**config.mk**
```make
export PLATFORM = ihp-sg13g2
export DESIGN_NAME = spi_cmd_ctrl
export DESIGN_NICKNAME = d
export VERILOG_FILES = /design/src/rtl/spi_cmd_ctrl_pkg.sv /design/src/rtl/spi_cmd_timeout.sv /design/src/rtl/spi_cmd_ctrl.sv
export SDC_FILE = /design/constraint.sdc
export NUM_CORES = 1
export LEC_CHECK = 0
export BUFFER_PORTS_ARGS = -buffer_cell sg13g2_buf_2
export CAP_MARGIN = 0
export CORE_MARGIN = 24
export CORE_UTILIZATION = 40
export DETAILED_ROUTE_END_ITERATION = 7
export GPL_ROUTABILITY_DRIVEN = 0
export GPL_TIMING_DRIVEN = 0
export PLACE_DENSITY = 0.67
export SLEW_MARGIN = 30
export SYNTH_ARGS = -nofsm -noshare
export SYNTH_HDL_FRONTEND = slang
export SYNTH_SLANG_ARGS = --single-unit
```
**constraint.sdc**
```tcl
create_clock -name clk -period 0.9 [get_ports clk]
set_input_delay 0.09 -clock clk [delete_from_list [all_inputs] [get_ports clk]]
set_output_delay 0.09 -clock clk [all_outputs]
set_load 0.02 [all_outputs]
```
**src/rtl/spi_cmd_ctrl_pkg.sv**
```systemverilog
// Shared definitions for the SPI command sequencer: FSM states, command byte
// field positions and the address range check.
package spi_cmd_ctrl_pkg;

  typedef enum logic [2:0] {
    IDLE,
    WR_DATA,
    FETCH,
    LOAD,
    RD_DATA,
    DRAIN
  } state_t;

  localparam int CMD_W_BIT    = 7;
  localparam int CMD_INC_BIT  = 6;
  localparam int CMD_ADDR_MSB = 5;

  // A command address is only legal when every bit above the bank width is zero.
  function automatic logic addr_fits(input logic [CMD_ADDR_MSB:0] cmd_addr,
                                     input int addr_w);
    return (cmd_addr >> addr_w) == '0;
  endfunction

endpackage

```
**src/rtl/spi_cmd_timeout.sv**
```systemverilog
// Watchdog counter for the SPI command sequencer: flags when no byte has
// arrived for CYCLES enabled clock cycles.
module spi_cmd_timeout #(
  parameter int CYCLES = 1024
) (
  input  logic clk,
  input  logic rst,
  input  logic clear,
  input  logic enable,
  output logic expired
);

  localparam int CNT_W = $clog2(CYCLES) + 1;
  localparam logic [CNT_W-1:0] LIMIT = CNT_W'(CYCLES - 1);

  logic [CNT_W-1:0] count_q;

  always_ff @(posedge clk or posedge rst) begin
    if (rst) begin
      count_q <= '0;
    end else if (clear) begin
      count_q <= '0;
    end else if (enable && !expired) begin
      count_q <= count_q + CNT_W'(1);
    end
  end

  assign expired = enable && (count_q == LIMIT);

endmodule

```
**src/rtl/spi_cmd_ctrl.sv**
```systemverilog
// Command sequencer between an SPI slave byte interface and an 8-bit register bank.
// Optional byte watchdog enabled with the SPI_CMD_TIMEOUT_EN macro.
module spi_cmd_ctrl
  import spi_cmd_ctrl_pkg::*;
#(
  parameter int ADDR_W         = 5,
  parameter int TIMEOUT_CYCLES = 1024
) (
  input  logic              clk,
  input  logic              rst,
  input  logic              ss,
  input  logic [7:0]        rx_data,
  input  logic              rx_rdy,
  output logic [7:0]        tx_data,
  output logic              tx_latch,
  output logic [ADDR_W-1:0] reg_addr,
  output logic [7:0]        reg_wdata,
  output logic              reg_we,
  output logic              reg_re,
  input  logic [7:0]        reg_rdata,
  output logic              busy,
  output logic              err
);

  state_t state_q, state_d;

  logic [ADDR_W-1:0] addr_q, addr_d;
  logic              inc_q, inc_d;
  logic [7:0]        tx_data_q, tx_data_d;
  logic [7:0]        wdata_q, wdata_d;
  logic              tx_latch_q, tx_latch_d;
  logic              we_q, we_d;
  logic              re_q, re_d;
  logic              err_q, err_d;
  logic              timeout_hit;

`ifdef SPI_CMD_TIMEOUT_EN
  logic to_enable;

  assign to_enable = !ss && ((state_q == WR_DATA) || (state_q == RD_DATA));

  spi_cmd_timeout #(
    .CYCLES(TIMEOUT_CYCLES)
  ) u_timeout (
    .clk    (clk),
    .rst    (rst),
    .clear  (rx_rdy || !to_enable),
    .enable (to_enable),
    .expired(timeout_hit)
  );
`else
  assign timeout_hit = 1'b0;
`endif

  always_ff @(posedge clk or posedge rst) begin
    if (rst) begin
      state_q    <= IDLE;
      addr_q     <= '0;
      inc_q      <= 1'b0;
      tx_data_q  <= '0;
      wdata_q    <= '0;
      tx_latch_q <= 1'b0;
      we_q       <= 1'b0;
      re_q       <= 1'b0;
      err_q      <= 1'b0;
    end else begin
      state_q    <= state_d;
      addr_q     <= addr_d;
      inc_q      <= inc_d;
      tx_data_q  <= tx_data_d;
      wdata_q    <= wdata_d;
      tx_latch_q <= tx_latch_d;
      we_q       <= we_d;
      re_q       <= re_d;
      err_q      <= err_d;
    end
  end

  // Strobes are registered one cycle after the deciding rx_rdy; ss high always wins.
  always_comb begin
    state_d    = state_q;
    addr_d     = addr_q;
    inc_d      = inc_q;
    tx_data_d  = tx_data_q;
    wdata_d    = wdata_q;
    err_d      = err_q;
    tx_latch_d = 1'b0;
    we_d       = 1'b0;
    re_d       = 1'b0;

    if (we_q && inc_q) begin
      addr_d = addr_q + ADDR_W'(1);
    end

    if (ss) begin
      state_d = IDLE;
    end else begin
      case (state_q)
        IDLE: begin
          if (rx_rdy) begin
            if (addr_fits(rx_data[CMD_ADDR_MSB:0], ADDR_W)) begin
              err_d  = 1'b0;
              inc_d  = rx_data[CMD_INC_BIT];
              addr_d = rx_data[ADDR_W-1:0];
              if (rx_data[CMD_W_BIT]) begin
                state_d = WR_DATA;
              end else begin
                state_d = FETCH;
                re_d    = 1'b1;
              end
            end else begin
              err_d   = 1'b1;
              state_d = DRAIN;
            end
          end
        end
        WR_DATA: begin
          if (rx_rdy) begin
            we_d    = 1'b1;
            wdata_d = rx_data;
          end else if (timeout_hit) begin
            err_d   = 1'b1;
            state_d = DRAIN;
          end
        end
        FETCH: begin
          if (rx_rdy) begin
            err_d   = 1'b1;
            state_d = DRAIN;
          end else begin
            state_d = LOAD;
          end
        end
        // Read data from the bank is valid now, one cycle after the read strobe.
        LOAD: begin
          if (rx_rdy) begin
            err_d   = 1'b1;
            state_d = DRAIN;
          end else begin
            tx_data_d  = reg_rdata;
            tx_latch_d = 1'b1;
            state_d    = RD_DATA;
          end
        end
        RD_DATA: begin
          if (rx_rdy) begin
            if (inc_q) begin
              addr_d = addr_q + ADDR_W'(1);
            end
            re_d    = 1'b1;
            state_d = FETCH;
          end else if (timeout_hit) begin
            err_d   = 1'b1;
            state_d = DRAIN;
          end
        end
        DRAIN: begin
          state_d = DRAIN;
        end
        default: begin
          state_d = IDLE;
        end
      endcase
    end
  end

  assign tx_data   = tx_data_q;
  assign tx_latch  = tx_latch_q;
  assign reg_addr  = addr_q;
  assign reg_wdata = wdata_q;
  assign reg_we    = we_q;
  assign reg_re    = re_q;
  assign busy      = (state_q != IDLE);
  assign err       = err_q;

endmodule

```
**ihp-sg13g2_excerpts/config.mk**
```make
# Some lines of ihp-sg13g2/config.mk
# The design's config.mk overrides what is set with ?=.
export DONT_USE_CELLS += \
sg13g2_lgcp_1 \
sg13g2_sighold \
sg13g2_slgcp_1 \
sg13g2_dfrbp_2
export IO_PLACER_V ?= Metal2
export IO_PLACER_H ?= Metal3
export MIN_ROUTING_LAYER    ?= Metal2
export MAX_ROUTING_LAYER    ?= Metal5
```
**ihp-sg13g2_excerpts/tech.lef**
```lef
# Some lines of ihp-sg13g2/lef/sg13g2_tech.lef
LAYER Metal1
  TYPE ROUTING ;
  DIRECTION HORIZONTAL ;
  PITCH 0.42 ;
  WIDTH 0.16 ;
END Metal1
LAYER Metal2
  TYPE ROUTING ;
  DIRECTION VERTICAL ;
  PITCH 0.48 ;
  WIDTH 0.20 ;
END Metal2
LAYER Metal3
  TYPE ROUTING ;
  DIRECTION HORIZONTAL ;
  PITCH 0.42 ;
  WIDTH 0.20 ;
END Metal3
LAYER Metal4
  TYPE ROUTING ;
  DIRECTION VERTICAL ;
  PITCH 0.48 ;
  WIDTH 0.20 ;
END Metal4
LAYER Metal5
  TYPE ROUTING ;
  DIRECTION HORIZONTAL ;
  PITCH 0.42 ;
  WIDTH 0.20 ;
END Metal5
# Some lines of ihp-sg13g2/lef/sg13g2_stdcell.lef
SITE CoreSite
  CLASS CORE ;
  SIZE 0.48 BY 3.78 ;
END CoreSite
```
**ihp-sg13g2_excerpts/setRC.tcl**
```tcl
# Some lines of ihp-sg13g2/setRC.tcl
# kohm/um and pF/um, for estimates until the routed wires are extracted.
set_layer_rc -layer Metal2 -resistance 2.53519E-03 -capacitance 1.69121E-04
set_layer_rc -layer Metal3 -resistance 1.54329E-03 -capacitance 1.82832E-04
set_layer_rc -layer Metal4 -resistance 6.31424E-04 -capacitance 1.66454E-04
set_layer_rc -layer Metal5 -resistance 6.84051E-04 -capacitance 8.57431E-05
set_wire_rc -signal -resistance 2.07259E-03 -capacitance 1.73072E-04
set_wire_rc -clock -resistance 2.48603E-03 -capacitance 1.44812E-04
```
**ihp-sg13g2_excerpts/cells.lib**
```liberty
/* An excerpt, not the whole library; the values are those that the flow read. Cells: for some kinds
   of gate, the type with the most instances after synthesis (run 1). It also covers part of the
   worst setup path after synthesis (run 1). Delay tables are given for some arcs of that path, cut
   to the rows and columns near its slews and loads. The other tables are samples, cut to their
   first index points. Other cells, attributes and tables are omitted. */
/* ihp-sg13g2/lib/sg13g2_stdcell_typ_1p20V_25C.lib */
library (sg13g2_stdcell_typ_1p20V_25C) {
  delay_model : table_lookup;
  capacitive_load_unit (1,pf);
  leakage_power_unit : "1pW";
  time_unit : "1ns";
  voltage_unit : "1V";
  nom_temperature : 25;
  nom_voltage : 1.2;
  operating_conditions (sg13g2_stdcell_typ_1p20V_25C) {
    process : 1;
    temperature : 25;
    voltage : 1.2;
  }
  lu_table_template (TIMING_DELAY_7x7ds1) {
    variable_1 : input_net_transition;
    variable_2 : total_output_net_capacitance;
  }
  power_lut_template (passive_POWER_7x1ds1) {
    variable_1 : input_transition_time;
  }
  cell (sg13g2_a21oi_1) {
    area : 9.072;
    cell_leakage_power : 114.477;
    pin (Y) {
      direction : "output";
      function : "!((A1*A2)+B1)";
      max_capacitance : 0.3;
    }
    pin (A1) {
      direction : "input";
      capacitance : 0.00301392;
      rise_capacitance : 0.00298592;
      fall_capacitance : 0.00304192;
    }
    pin (A2) {
      direction : "input";
      capacitance : 0.00304949;
      rise_capacitance : 0.00309582;
      fall_capacitance : 0.00300316;
    }
    pin (B1) {
      direction : "input";
      capacitance : 0.00287829;
      rise_capacitance : 0.0029488;
      fall_capacitance : 0.00280779;
    }
  }
  cell (sg13g2_dfrbpq_1) {
    area : 48.9888;
    cell_leakage_power : 510.516;
    pin (Q) {
      direction : "output";
      function : "IQ";
      max_capacitance : 0.3;
      timing () {
        related_pin : "CLK";
        timing_sense : non_unate;
        timing_type : rising_edge;
        cell_rise (TIMING_DELAY_7x7ds1) {
          index_1 ("0.0186, 0.0966, 0.174");
          index_2 ("0.0234, 0.039, 0.0648, 0.108");
          values ( \
            "0.221556, 0.264872, 0.336742, 0.456284", \
            "0.259702, 0.303134, 0.374646, 0.494267", \
            "0.28525, 0.328671, 0.400172, 0.519756" \
          );
        }
      }
    }
    pin (CLK) {
      direction : "input";
      capacitance : 0.00276968;
      rise_capacitance : 0.00296935;
      fall_capacitance : 0.00253673;
      internal_power () {
        rise_power (passive_POWER_7x1ds1) {
          index_1 ("0.0186, 0.0966, 0.174");
          values ( \
            "0.0110468, 0.0106605, 0.0106869" \
          );
        }
      }
    }
    pin (D) {
      direction : "input";
      capacitance : 0.00141962;
      rise_capacitance : 0.00140953;
      fall_capacitance : 0.00142972;
    }
    pin (RESET_B) {
      direction : "input";
      capacitance : 0.00508666;
      rise_capacitance : 0.00509659;
      fall_capacitance : 0.00507838;
    }
    ff (IQ,IQN) {
      clear : "RESET_B'";
      clocked_on : "CLK";
      next_state : "D";
    }
  }
  cell (sg13g2_mux2_1) {
    area : 18.144;
    cell_leakage_power : 246.339;
    pin (X) {
      direction : "output";
      function : "(!S*A0)+(S*A1)";
      max_capacitance : 0.3;
      timing () {
        related_pin : "A1";
        timing_sense : positive_unate;
        timing_type : combinational;
        cell_fall (TIMING_DELAY_7x7ds1) {
          index_1 ("0.0186, 0.0966");
          index_2 ("0.001, 0.0234");
          values ( \
            "0.0969935, 0.171768", \
            "0.128675, 0.204437" \
          );
        }
      }
    }
    pin (A0) {
      direction : "input";
      capacitance : 0.00278055;
      rise_capacitance : 0.00282301;
      fall_capacitance : 0.00273808;
    }
    pin (A1) {
      direction : "input";
      capacitance : 0.00288461;
      rise_capacitance : 0.0029269;
      fall_capacitance : 0.00284232;
    }
    pin (S) {
      direction : "input";
      capacitance : 0.00505031;
      rise_capacitance : 0.00509659;
      fall_capacitance : 0.00500403;
    }
  }
  cell (sg13g2_nand3_1) {
    area : 9.072;
    pin (Y) {
      direction : "output";
      function : "!(A*B*C)";
      max_capacitance : 0.3;
      timing () {
        related_pin : "C";
        timing_sense : negative_unate;
        timing_type : combinational;
        cell_fall (TIMING_DELAY_7x7ds1) {
          index_1 ("0.0186, 0.0966");
          index_2 ("0.001, 0.0234");
          values ( \
            "0.0571511, 0.192513", \
            "0.0828929, 0.223763" \
          );
        }
      }
    }
    pin (A) {
      direction : "input";
      capacitance : 0.00287977;
      rise_capacitance : 0.00291574;
      fall_capacitance : 0.0028438;
    }
    pin (B) {
      direction : "input";
      capacitance : 0.00300949;
      rise_capacitance : 0.00311491;
      fall_capacitance : 0.00290407;
    }
    pin (C) {
      direction : "input";
      capacitance : 0.00297917;
      rise_capacitance : 0.00310025;
      fall_capacitance : 0.00285809;
    }
  }
  cell (sg13g2_or2_1) {
    area : 9.072;
    pin (X) {
      direction : "output";
      function : "(A+B)";
      max_capacitance : 0.3;
      timing () {
        related_pin : "B";
        timing_sense : positive_unate;
        timing_type : combinational;
        cell_fall (TIMING_DELAY_7x7ds1) {
          index_1 ("0.0186, 0.0966");
          index_2 ("0.001, 0.0234");
          values ( \
            "0.0860163, 0.150795", \
            "0.117977, 0.183621" \
          );
        }
      }
    }
    pin (A) {
      direction : "input";
      capacitance : 0.00246875;
      rise_capacitance : 0.0024593;
      fall_capacitance : 0.00247819;
    }
    pin (B) {
      direction : "input";
      capacitance : 0.00229712;
      rise_capacitance : 0.00234896;
      fall_capacitance : 0.00224527;
    }
  }
}
```
[After elaboration in Yosys (flattened, before gate mapping)]
Cells that the tools add are included.
Operators by class
  mux-type cells: 30
  reduce and logical (&&, ||, !) cells: 11
  eq/ne operators: 10
  add/sub/neg operators: 1
  bitwise logic cells: 2
Operators by type and width (number)
  2-to-1 mux 5 bit: 6
  case mux 3 bit (6 select lines): 1
  2-to-1 mux 3 bit: 5
  2-to-1 mux 1 bit: 14
  case mux 5 bit (2 select lines): 1
  AND reduction 3 bit: 3
  AND reduction 4 bit: 2
  equality test 3 x 2 -> 1 bit (second input constant): 2
  equality test 3 bit (second input constant): 2
  logical NOT 6 bit: 1
  != test 3 bit (second input constant): 2
  adder 5 x 1 -> 5 bit (second input constant): 1
  != test 2 bit (second input constant): 2
  case mux 1 bit (2 select lines): 2
  equality test 3 x 1 -> 1 bit (second input constant): 1
  logical NOT 3 bit: 1
  nonzero test 3 bit: 1
  2-to-1 mux 2 bit: 1
  != test 2 x 1 -> 1 bit (second input constant): 1
  NOT 1 bit: 2
  nonzero test 2 bit: 1
  OR reduction 2 bit: 1
  logical AND 1 bit: 1
Storage, ports and cells
  flip-flop bits (word level): 29
  input port bits: 20
  logic and storage cells: 63

[Depth between registers and ports, before layout]
Gate-level depths: netlist (run 1).
  depth in word-level cells: 6
  depth in mapped cells: 6
  mapped depth without buffers: 5

[Worst setup path after synthesis (run 1)]
OpenSTA, ideal clock, no wires.
  path type: register to register
  start: reg addr_q[0] (netlist: reg_addr[0])
  end: reg addr_q[4] (netlist: reg_addr[4])
  setup slack: -111 ps
  period minus slack after synthesis: 1011 ps
  setup time: 122 ps
  stages on the path, launching flop included: 6
  buffers on the path: 0
  arrival: 890 ps
  cells stage by stage: dfrbpq_1 > and3_2 > nand3_1 > or2_1 > mux2_1 > mux2_1
On the way
  longest elaborated chain between the ends: 6
  elaborated cells between the ends (all ways): 8
  classes of those cells: add/sub: 1; mux: 7
RTL lines
  start: declaration: RTL line spi_cmd_ctrl.sv:27  | logic [ADDR_W-1:0] addr_q, addr_d;
  start signal: assignment: RTL line spi_cmd_ctrl.sv:68  | addr_q <= addr_d;
  adder 5 x 1 -> 5 bit *: RTL line spi_cmd_ctrl.sv:92, spi_cmd_ctrl.sv:148
  2-to-1 mux 5 bit: RTL line spi_cmd_ctrl.sv:91  | if (we_q && inc_q) begin
  2-to-1 mux 5 bit (on tied branches): RTL line spi_cmd_ctrl.sv:147, spi_cmd_ctrl.sv:101
  2-to-1 mux 5 bit (on tied branches): RTL line spi_cmd_ctrl.sv:146, spi_cmd_ctrl.sv:100
  case mux 5 bit (2 select lines): RTL line spi_cmd_ctrl.sv:98  | case (state_q)
  2-to-1 mux 5 bit *: RTL line spi_cmd_ctrl.sv:95  | if (ss) begin
  via addr_d[4]: RTL line spi_cmd_ctrl.sv:27
The timed path passes the listed nets; every way through them passes the cells marked *.
A chain may end at the register's enable or synchronous reset.

[Worst setup path in the final report (run 1)]
  start: reg state_q[0]
  end: reg addr_q[4] (netlist: reg_addr[4])
On the way
  longest elaborated chain between the ends: 3
  elaborated cells between the ends (all ways): 4
  classes of those cells: eq/ne: 1; mux: 2; reduce/logical: 1
RTL lines
  start: declaration: RTL line spi_cmd_ctrl.sv:25  | state_t state_q, state_d;
  start signal: assignment: RTL line spi_cmd_ctrl.sv:67  | state_q <= state_d;
  equality test 3 bit / logical NOT 3 bit (equally long branches): RTL line spi_cmd_ctrl.sv:98
  case mux 5 bit (2 select lines) *: RTL line spi_cmd_ctrl.sv:98
  2-to-1 mux 5 bit *: RTL line spi_cmd_ctrl.sv:95
  via addr_d[4]: RTL line spi_cmd_ctrl.sv:27
Marks and branches as above.

[Cells and area after synthesis (run 1), for the excerpt's cell types]
Cells by type
  dfrbpq_1: number 29, total area 1420.7 µm²
  mux2_1: number 19, total area 344.7 µm²
  a21oi_1: number 11, total area 99.8 µm²
  nand3_1: number 6, total area 54.4 µm²
  or2_1: number 5, total area 45.4 µm²
  types not in the excerpt (25): number 74, total area 725.7 µm²
  total: number 144, total area 2690.7 µm²

[Worst setup path after synthesis (run 1), arc by arc]
OpenSTA, ideal clock, no wires.
Launch
  path type: register to register
  clock arrival at the launching flip-flop: 0.0000 ns
Arc by arc
  dfrbpq_1: arc CLK -> Q, edges rise -> rise, input slew 0.0000 ns, fanout 8, load 0.0402 pF, arc delay 0.2590 ns, output arrival 0.2590 ns
  and3_2: arc B -> X, edges rise -> rise, input slew 0.1702 ns, fanout 4, load 0.0145 pF, arc delay 0.2050 ns, output arrival 0.4640 ns
  nand3_1: arc C -> Y, edges rise -> fall, input slew 0.0595 ns, fanout 2, load 0.0050 pF, arc delay 0.0957 ns, output arrival 0.5597 ns
  or2_1: arc B -> X, edges fall -> fall, input slew 0.0825 ns, fanout 1, load 0.0028 pF, arc delay 0.1176 ns, output arrival 0.6773 ns
  mux2_1: arc A1 -> X, edges fall -> fall, input slew 0.0287 ns, fanout 1, load 0.0028 pF, arc delay 0.1073 ns, output arrival 0.7845 ns
  mux2_1: arc A1 -> X, edges fall -> fall, input slew 0.0352 ns, fanout 1, load 0.0014 pF, arc delay 0.1052 ns, output arrival 0.8897 ns
End of the path
  arrival: 0.8897 ns
  required time: 0.7782 ns
  setup slack: -0.1115 ns

==> results.toml, run 1 <==
[global_route]
antenna_found_initial = 0
gr-total-overflow = 0
track_usage = 0.0573
gr-usage-metal4 = 0
grt_pass1_vias = 1464
grt_pass1_wl_um = 10600
grt_use_metal3 = 0.0820
grt-busiest-layer = "Metal2"
grt_start_max_net_pins = 9
grt_util_metal2 = 0.156

[clocking]
clkTransAtPathRegs_ps = 40
cts_tree = "done"
clock_sinks = 29
numCtsBuffers = 9
holdBufCountCts = 0
cts_buffer_depth = 2
ctsRootBufferMaster = "buf_4"
htree_levels = 3
clk_latency_ps = 220

[timing]
hold_viol_final = 0
rsz0062_at_grt = "true"
drv_slew = 0
finalCritPeriodShare = 1.17
setup_viol = 20
tns_ps = -1220
finClkSkew_ps = 5.76
min_period_ps = 1060
worst_slew_pin_slew_ps = 256
layout_setup_ws_ps = -156
relSlewSlack = 0.898
drv_fanout = 0
fmax_mhz = 947

[power]
pwr-share-seq = 0.515
finalPower_mw = 4.47
p_clk_frac = 0.170
combinationalPowerShare = 0.316
netSwitchingFraction = 0.250
peakVddDrop_uv = 9420
p_sw_mw = 1.12
p_per_area_nw_per_um2 = 1100
p_int_mw = 3.36
cellLeakagePower_nw = 192

[outcome]
violations = "negative setup slack"
status = "finished with violations"

[drt]
avgViaCountPerCell = 6.03
drc_errors = 0
routed_wl_um = 7080
postRouteAntennaNets = 0
wl_per_cell_um = 28.4
first_pass_iters = 4
via_count = 1501
drtIter0Drc = 104

[floorplanning]
die_w_um = 130
initial_core_util = 0.415
dieArea_um2 = 16900
n_tap_cell = 0
ios = 46
die_y_um = 130
core_um2 = 6480
rows = 21

[synthesis]
yosysSeqAreaShare = 0.528
synth_fp_nets = 164
synth.distinct_cells = 30
avgSynthCellArea_um2 = 18.7
synth-seq-cells = 29
netlist_area_um2 = 2690
yosysWarnings = 1
netlist_instances = 144

[cells_and_area]
nets = 264
num-fill-cells = 305
stdcell_area_um2 = 4080
n_antenna_cell = 0
synthToLayoutAreaGrowth_pct = 51.7
drive_above_1_share = 0.398
postLayoutCoreUtil = 0.630

[placed_design]
dpl_cell_area_um2 = 3200
place.detailed.hpwl_um = 4790
io_buffers = 45

[critical_path]
cp-end-kind = "flop"
crit_type = "reg -> reg"
cp_max_fo = 4
startpoint_type = "flop"
required_ps = 1000
crit_arrival_ps = 1160

[flow_run]
cap_violations = 0

[min_path]
worstHoldPathType = "in -> reg"
## cells by family (layout without fill, tap and decap cells)
logic type / Yosys count / after routing / share of synthesized area
DFF: 29 / 29 / 0.528
muxes: 19 / 19 / 0.128
and+or+nand+nor: 48 / 48 / 0.167
buffers and inverters: 14 / 119 / 0.0411
AOI/OAI and AO/OA: 28 / 28 / 0.103
xor gates and xnor gates: 6 / 6 / 0.0324
## metrics by stage
step | cells | setup slack [ps] | hold slack (ps)
final | 249 | -156 | 51.1
after global routing | 249 | -217 | 34.8
after CTS | 239 | -59.0 | 46.9
after detailed placement | 202 | -362 | 279
after global placement | 189 | -153 | 276
after floorplan | 144 | -31.1 | 143
## synth_stat cells
master | count | area, µm²
buf_2 | 4 | 36.3
nor2b_1 | 3 | 27.2
a21o_1 | 3 | 38.1
a22oi_1 | 1 | 10.8
or2_1 | 5 | 45.4
nor3_1 | 1 | 9.07
a21oi_1 | 11 | 99.8
and2_1 | 1 | 9.07
or3_1 | 2 | 25.4
and4_1 | 1 | 14.5
nand2_1 | 8 | 58.1
nand4_1 | 3 | 32.7
nor4_1 | 1 | 10.9
nor2b_2 | 1 | 12.7
buf_1 | 1 | 7.26
a221oi_1 | 1 | 14.5
a21oi_2 | 1 | 14.5
o21ai_1 | 11 | 99.8
nand3_1 | 6 | 54.4
and3_2 | 1 | 12.7
nor2_1 | 10 | 72.6
dfrbpq_1 | 29 | 1420
buf_4 | 2 | 29.0
inv_1 | 7 | 38.1
nor3_2 | 1 | 16.3
xor2_1 | 4 | 58.1
nand2b_1 | 3 | 27.2
xnor2_1 | 2 | 29.0
nor4_2 | 1 | 21.8
mux2_1 | 19 | 345
## flip-flops by register name, indices dropped and copies added, names as in the netlist
register / flops
reg_wdata: 8
reg_re: 1
state_q: 3
err: 1
tx_latch: 1
reg_addr: 5
inc_q: 1
tx_data: 8
reg_we: 1
## worst max-delay path, cell delays in order, from the launching register on
cell,delay (ps)
dfrbpq_2,200
buf_8,80
nor3_2,160
a21oi_2,120
or2_1,140
mux2_1,120
mux2_1,110
## timing repair
| action | 4_1_cts | 5_1_grt |
|---|---|---|
| setup endpoints to repair | 26 | 24 |
| hold endpoints to repair | 0 | 0 |
| gates resized for setup | 43 | 20 |
| pin swaps | 15 | 20 |
| setup buffers | 22 | 11 |
## final timing paths
path | startpoint | to | slack (ps) | cells past startpoint
min in group asynchronous | rst | reg_we | 210 | 3
worst min register to register | err | err | 290 | 2
worst max-delay path | state_q[0] | reg_addr[4] | -160 | 6
worst max register to register | state_q[0] | reg_addr[4] | -160 | 6
max in group asynchronous | rst | tx_data[1] | 230 | 5
worst min-delay path | reg_rdata[7] | tx_data[7] | 50 | 2
## per-layer routing
metal / vias to the layer above / wire, µm
Metal5: - / 0
Metal4: 0 / 425
Metal3: 74 / 2760
Metal2: 691 / 3890
Metal1: 736 / -
## power by group through the flow
stage | registers [mW] | logic [mW] | clock network (mW)
2_1_floorplan | 2.47 | 0.416 | 0
3_3_place_gp | 2.34 | 0.920 | 0
3_5_place_dp | 2.35 | 0.956 | 0
4_1_cts | 2.30 | 1.27 | 0.767
5_1_grt | 2.33 | 1.52 | 0.840
6_report | 2.30 | 1.41 | 0.760
## placed cells by master, fill, tap and decap left out, types with 3 or more instances in the layout
cell type and n:
buf_2 49, buf_1 32, dfrbpq_1 22, mux2_1 19, buf_8 13, o21ai_1 11, inv_1 9, nor2_1 9
buf_4 9, a21oi_1 7, dfrbpq_2 7, nand2_1 6, nand3_1 6, buf_16 6, or2_1 5, a21oi_2 5
xor2_1 4, nand2b_1 3, nand4_1 3, a21o_1 3
## area by class of cell
cell class / instances / area, µm² / share of cell area
Multi-Input combinational cell: 101 / 1210 / 0.296
Clock buffer: 13 / 160 / 0.0391
Buffer: 6 / 127 / 0.0311
Clock inverter: 3 / 16.3 / 0.00400
Sequential cell: 29 / 1430 / 0.351
Timing Repair Buffer: 90 / 1100 / 0.269
Inverter: 7 / 39.9 / 0.00978
Power figures use the tool's default switching activity.
==> run 2, diff against run 1 <==
CORE_ASPECT_RATIO = 0.75   (was default)
==> run 2 against run 1 <==
Compared with the run above:
- the run still ends with negative setup slack unresolved
- clock skew grew 4.5 ps
- via count shrank 5.8%
- sequential share of layout area grew 2.1 points
- critical path type unchanged
- critical endpoint unchanged
- largest power group unchanged
==> results.toml, run 2 (synthesis gave the netlist of run 1 again) <==
[outcome]
status = "finished with violations"
violations = "negative setup slack"

[floorplanning]
rows = 18
ios = 46
core_um2 = 6430
die_w_um = 143
initial_core_util = 0.418
n_tap_cell = 0
die_y_um = 119
dieArea_um2 = 17000

[cells_and_area]
final_cell_mix = "buf_2, buf_1, dfrbpq_1, mux2_1, o21ai_1"
layout_commonest_cell = "buf_2"
num-fill-cells = 329
postLayoutCoreUtil = 0.598
n_antenna_cell = 0
register_area_um2 = 1430
multi_input_area_um2 = 1200
drive_above_1_share = 0.373
synthToLayoutAreaGrowth_pct = 43.1
nets = 256

[clocking]
cts_buffer_depth = 2
cts_tree = "done"
clk_latency_ps = 220
htree_levels = 3
numCtsBuffers = 9
clock_sinks = 29
ctsRootBufferMaster = "buf_4"
clkTransAtPathRegs_ps = 40
holdBufCountCts = 0

[global_route]
grt_pass1_wl_um = 10200
antenna_found_initial = 0
grt_start_max_net_pins = 9
grt_pass1_vias = 1426
track_usage = 0.0557
gr-total-overflow = 0

[drt]
drc_errors = 0
via_count = 1414
drtIter0Drc = 129
wl_per_cell_um = 28.9
avgViaCountPerCell = 5.87
postRouteAntennaNets = 0
first_pass_iters = 4
routed_wl_um = 6970

[timing]
drv_fanout = 0
setup_viol = 21
hold_slack_ps = 55.2
finClkSkew_ps = 10.3
drv_slew = 0
fmax_mhz = 986
worst_slew_pin_slew_ps = 231
finalCritPeriodShare = 1.13
rsz0062_at_grt = "true"
layout_setup_ws_ps = -114
min_period_ps = 1010
relSlewSlack = 0.908
hold_viol_final = 0

[min_path]
worstHoldPathType = "in -> reg"

[power]
peakVddDrop_uv = 9390
p_int_mw = 3.23
cellLeakagePower_nw = 193
p_per_area_nw_per_um2 = 1120
combinationalPowerShare = 0.289
p_sw_mw = 1.08
netSwitchingFraction = 0.250
pwr-share-seq = 0.537
p_clk_frac = 0.175

[critical_path]
required_ps = 1000
startpoint_type = "flop"
crit_type = "reg -> reg"
cp-end-kind = "flop"
crit_arrival_ps = 1120
cp_max_fo = 3

[placed_design]
place.detailed.hpwl_um = 4950
io_buffers = 45

[flow_run]
cap_violations = 0
## run 2: cell types whose count changed in the layout (fill, tap and decap cells not counted), sizes merged
cell  before  now
buf      109  101
## run 2: layer usage
layer | global-route usage | wire [µm]
Metal5 | 0 | 33
Metal4 | 0 | 358
Metal3 | 0.0793 | 2660
Metal2 | 0.152 | 3920
## run 2: layout make-up
class | instances | share of cell area
buffer | 5 | 0.0269
clock inverter | 3 | 0.00424
sequential | 29 | 0.372
clock buffer | 13 | 0.0415
timing repair buffer | 83 | 0.232
inverter | 7 | 0.00990
multi-input combinational | 101 | 0.313
## run 2: final timing paths
path                            slack [ps]           to  cells after the start          from
worst max register to register        -110  reg_addr[4]                      6    state_q[1]
worst max-delay path                  -110  reg_addr[4]                      6    state_q[1]
worst min register to register         290          err                      2           err
worst min-delay path                    60   tx_data[7]                      2  reg_rdata[7]
max in group asynchronous              250       reg_re                      4           rst
min in group asynchronous              350   state_q[2]                      3           rst
## run 2: power by group through the flow
stage	Clock [mW]	Combinational, mW	Sequential, mW
after CTS	0.769	1.15	2.30
final	0.753	1.24	2.31
after detailed placement	0	0.951	2.35
after floorplan	0	0.416	2.47
after global routing	0.821	1.34	2.34
after global placement	0	0.918	2.34
## run 2: what timing repair did
item / CTS / global route
endpoints found under the hold margin: 0 / 0
endpoints found under the setup margin: 26 / 25
gates resized for setup: 35 / 16
setup buffers: 22 / 7
pin swaps: 10 / 15
## run 2: through the flow
step           TNS (ps)  cell area [µm²]  setup WS (ps)  power (mW)  instances
2_1_floorplan     -31.1             2700          -31.1        2.89        144
3_3_place_gp      -4450             3100           -137        3.26        189
3_5_place_dp      -6400             3190           -362        3.30        201
4_1_cts            -745             3790          -65.3        4.22        237
5_1_grt           -1300             3850           -158        4.49        241
6_report           -670             3850           -114        4.31        241
## run 2: worst max-delay path, cell delays in order (launching register included)
cell and delay [ps]:
dfrbpq_2 210, nor3_2 150, nand3_1 140, buf_1 110
a21oi_2 90, mux2_1 120, mux2_1 90
==> run 3, diff against run 2 <==
ABC_AREA = 1   (was default)
PLACE_DENSITY = 0.66   (was 0.67)
==> run 3 against run 2 <==
Compared with the run above:
- first-iteration DRC count decreased by 36%
- die area is 1.9% higher
- synthesized area up 3.1%
- fmax about the same
- highest routed layer unchanged
- sequential cell count did not move
- worst hold slack got worse by 5.2 ps
- wire length down 8.1%
- setup slack hardly changed
- the flow still finishes with violations (negative setup slack)
- combinational power increased by 66%
- critical path depth grew 1
- cell count up 11%
==> results.toml, run 3 <==
[outcome]
status = "finished with violations"
violations = "negative setup slack"

[critical_path]
cp_common_cell = "buf_2"
startpoint_type = "flop"
worst-path-stages = 7
slowest_delay_ps = 200
crit_arrival_ps = 1120
worstPathCellList = "buf_2 > nor2_2 > nand2_2 > buf_2 > nor3_2 > nor2_1 > a21oi_1"
cp_max_fo = 6
critPathTopFamily = "simple AND/OR/NAND/NOR gates"
crit_type = "reg -> reg"
crit_path_top_delay_cell = "dfrbpq_2"
cp_num_buf_inv = 2
required_ps = 1000
cp-end-kind = "flop"
reg2regPathDepth = 7

[drt]
via_count = 1466
routed_wl_um = 6410
avgViaCountPerCell = 5.47
drtIter0Drc = 83
postRouteAntennaNets = 0
first_pass_iters = 4
wl_per_cell_um = 23.9
drc_errors = 0

[synthesis]
synth_fp_nets = 199
synth-seq-cells = 29
netlist_instances = 179
yosys.cell_count.top_type = "dfrbpq_1"
synth_top_flop_cell = "dfrbpq_1"
netlist_area_um2 = 2770
yosysWarnings = 1
synth_top_cell_by_area = "dfrbpq_1"
synth.area.top_cells = "dfrbpq_1, a21oi_1, nand2_1"
synth.distinct_cells = 26
avgSynthCellArea_um2 = 15.5
yosysSeqAreaShare = 0.512
synth_common_cells = "dfrbpq_1, inv_1, nand2_1"
synth_top_area_frac = 0.512

[timing]
worst_slew_pin_slew_ps = 225
hold_viol_final = 0
fmax_mhz = 986
finalCritPeriodShare = 1.13
drv_fanout = 0
drv_slew = 0
min_period_ps = 1010
finClkSkew_ps = 5.54
layout_setup_ws_ps = -114
rsz0062_at_grt = "true"
relSlewSlack = 0.910
setup_viol = 29

[clocking]
clkTransAtPathRegs_ps = 40
cts_tree = "done"
clk_latency_ps = 220
ctsRootBufferMaster = "buf_4"
clock_sinks = 29
htree_levels = 3
numCtsBuffers = 9
holdBufCountCts = 0
cts_buffer_depth = 2

[cells_and_area]
drive_above_1_share = 0.403
nets = 283
stdcell_area_um2 = 3820
synthToLayoutAreaGrowth_pct = 37.7
final_cell_mix = "buf_2, inv_1, buf_1, dfrbpq_1, nand2_1"
n_antenna_cell = 0
layout_commonest_cell = "buf_2"

[global_route]
grt_pass1_vias = 1531
antenna_found_initial = 0
gr-total-overflow = 0
track_usage = 0.0507
grt_start_max_net_pins = 9
grt_pass1_wl_um = 9660

[power]
peakVddDrop_uv = 9760
finalPower_mw = 5.50
cellLeakagePower_nw = 192
p_per_area_nw_per_um2 = 1440

[placed_design]
place.detailed.hpwl_um = 4480
io_buffers = 45
place_ws_ps = -347
dpl_cell_area_um2 = 3240

[floorplanning]
die_w_um = 144
n_tap_cell = 0
dieArea_um2 = 17300
core_um2 = 6530
initial_core_util = 0.425
ios = 46
rows = 18
die_y_um = 120

[min_path]
worstHoldPathType = "in -> reg"
hold_depth = 3

[flow_run]
cap_violations = 0
[run 3: changes by cell type in the layout (fill, tap and decap cells not counted), moves of 4 or more]
cell,delta
inv_1,+15
mux2_1,-11
nor2_2,+6
or2_1,-4
buf_1,-9
nand3_1,+6
xor2_1,-4
nor2_1,+5
nand2_2,+9
a21oi_2,+7
inv_2,+5
nand2_1,+12
[run 3: area by class of cell]
type                    count  area [µm²]
multi-input cells         119        1240
fillers                   378        2710
clock buffers              13         160
clock inverters             3        16.3
repair buffers             73         748
plain buffers               2        47.2
flip-flops and latches     29        1430
inverters                  29         178
[run 3: cell families (layout without fill, tap and decap cells)]
| family | Yosys count | in the layout | share of synthesized area |
|---|---|---|---|
| compound gates | 36 | 36 | 0.126 |
| xor+xnor | 2 | 2 | 0.0105 |
| buf+inv | 31 | 120 | 0.0739 |
| flops | 29 | 29 | 0.512 |
| mux | 8 | 8 | 0.0523 |
| simple gates | 73 | 73 | 0.225 |
[run 3: tightest hold or removal path: cells and delay by family]
kind,cells,cell delay (ps)
AO/OA/AOI/OAI,1,50
buffers and inverters,2,100
[run 3: layer usage]
metal	up-vias	global-route usage	wire, µm
Metal1	781	-	-
Metal2	657	0.130	3530
Metal3	26	0.0800	2740
Metal4	2	0	127
Metal5	-	0	4
[run 3: stage by stage]
stage	setup TNS (ps)	cells	utilization	hold slack, ps
floorplan	-11.1	179	-	190
global placement	-6920	224	0.489	272
detailed placement	-5310	231	0.496	276
CTS	-1040	258	0.558	42.2
global route	-3240	268	0.585	34.5
finish	-1700	268	0.585	49.9
[run 3: timing repair]
action | 4_1_cts | 5_1_grt
hold endpoints to repair | 0 | 0
resized for setup | 23 | 21
setup endpoints to repair | 24 | 29
gates cloned | 0 | 0
setup buffers | 11 | 10
pin swaps | 3 | 11
[run 3: path summary, 6_finish.rpt]
kind,startpoint,end,slack (ps)
max,state_q[0],inc_q,-110
min,rx_data[0],reg_wdata[0],50
max reg2reg,state_q[0],inc_q,-110
min reg2reg,err,err,300
max in group asynchronous,rst,reg_wdata[4],430
min in group asynchronous,rst,tx_data[3],380
[run 3: report_power, final]
part,internal [mW],total [mW],switching [mW]
logic,0.911,2.06,1.15
clock network,0.425,0.762,0.337
registers,2.45,2.68,0.226
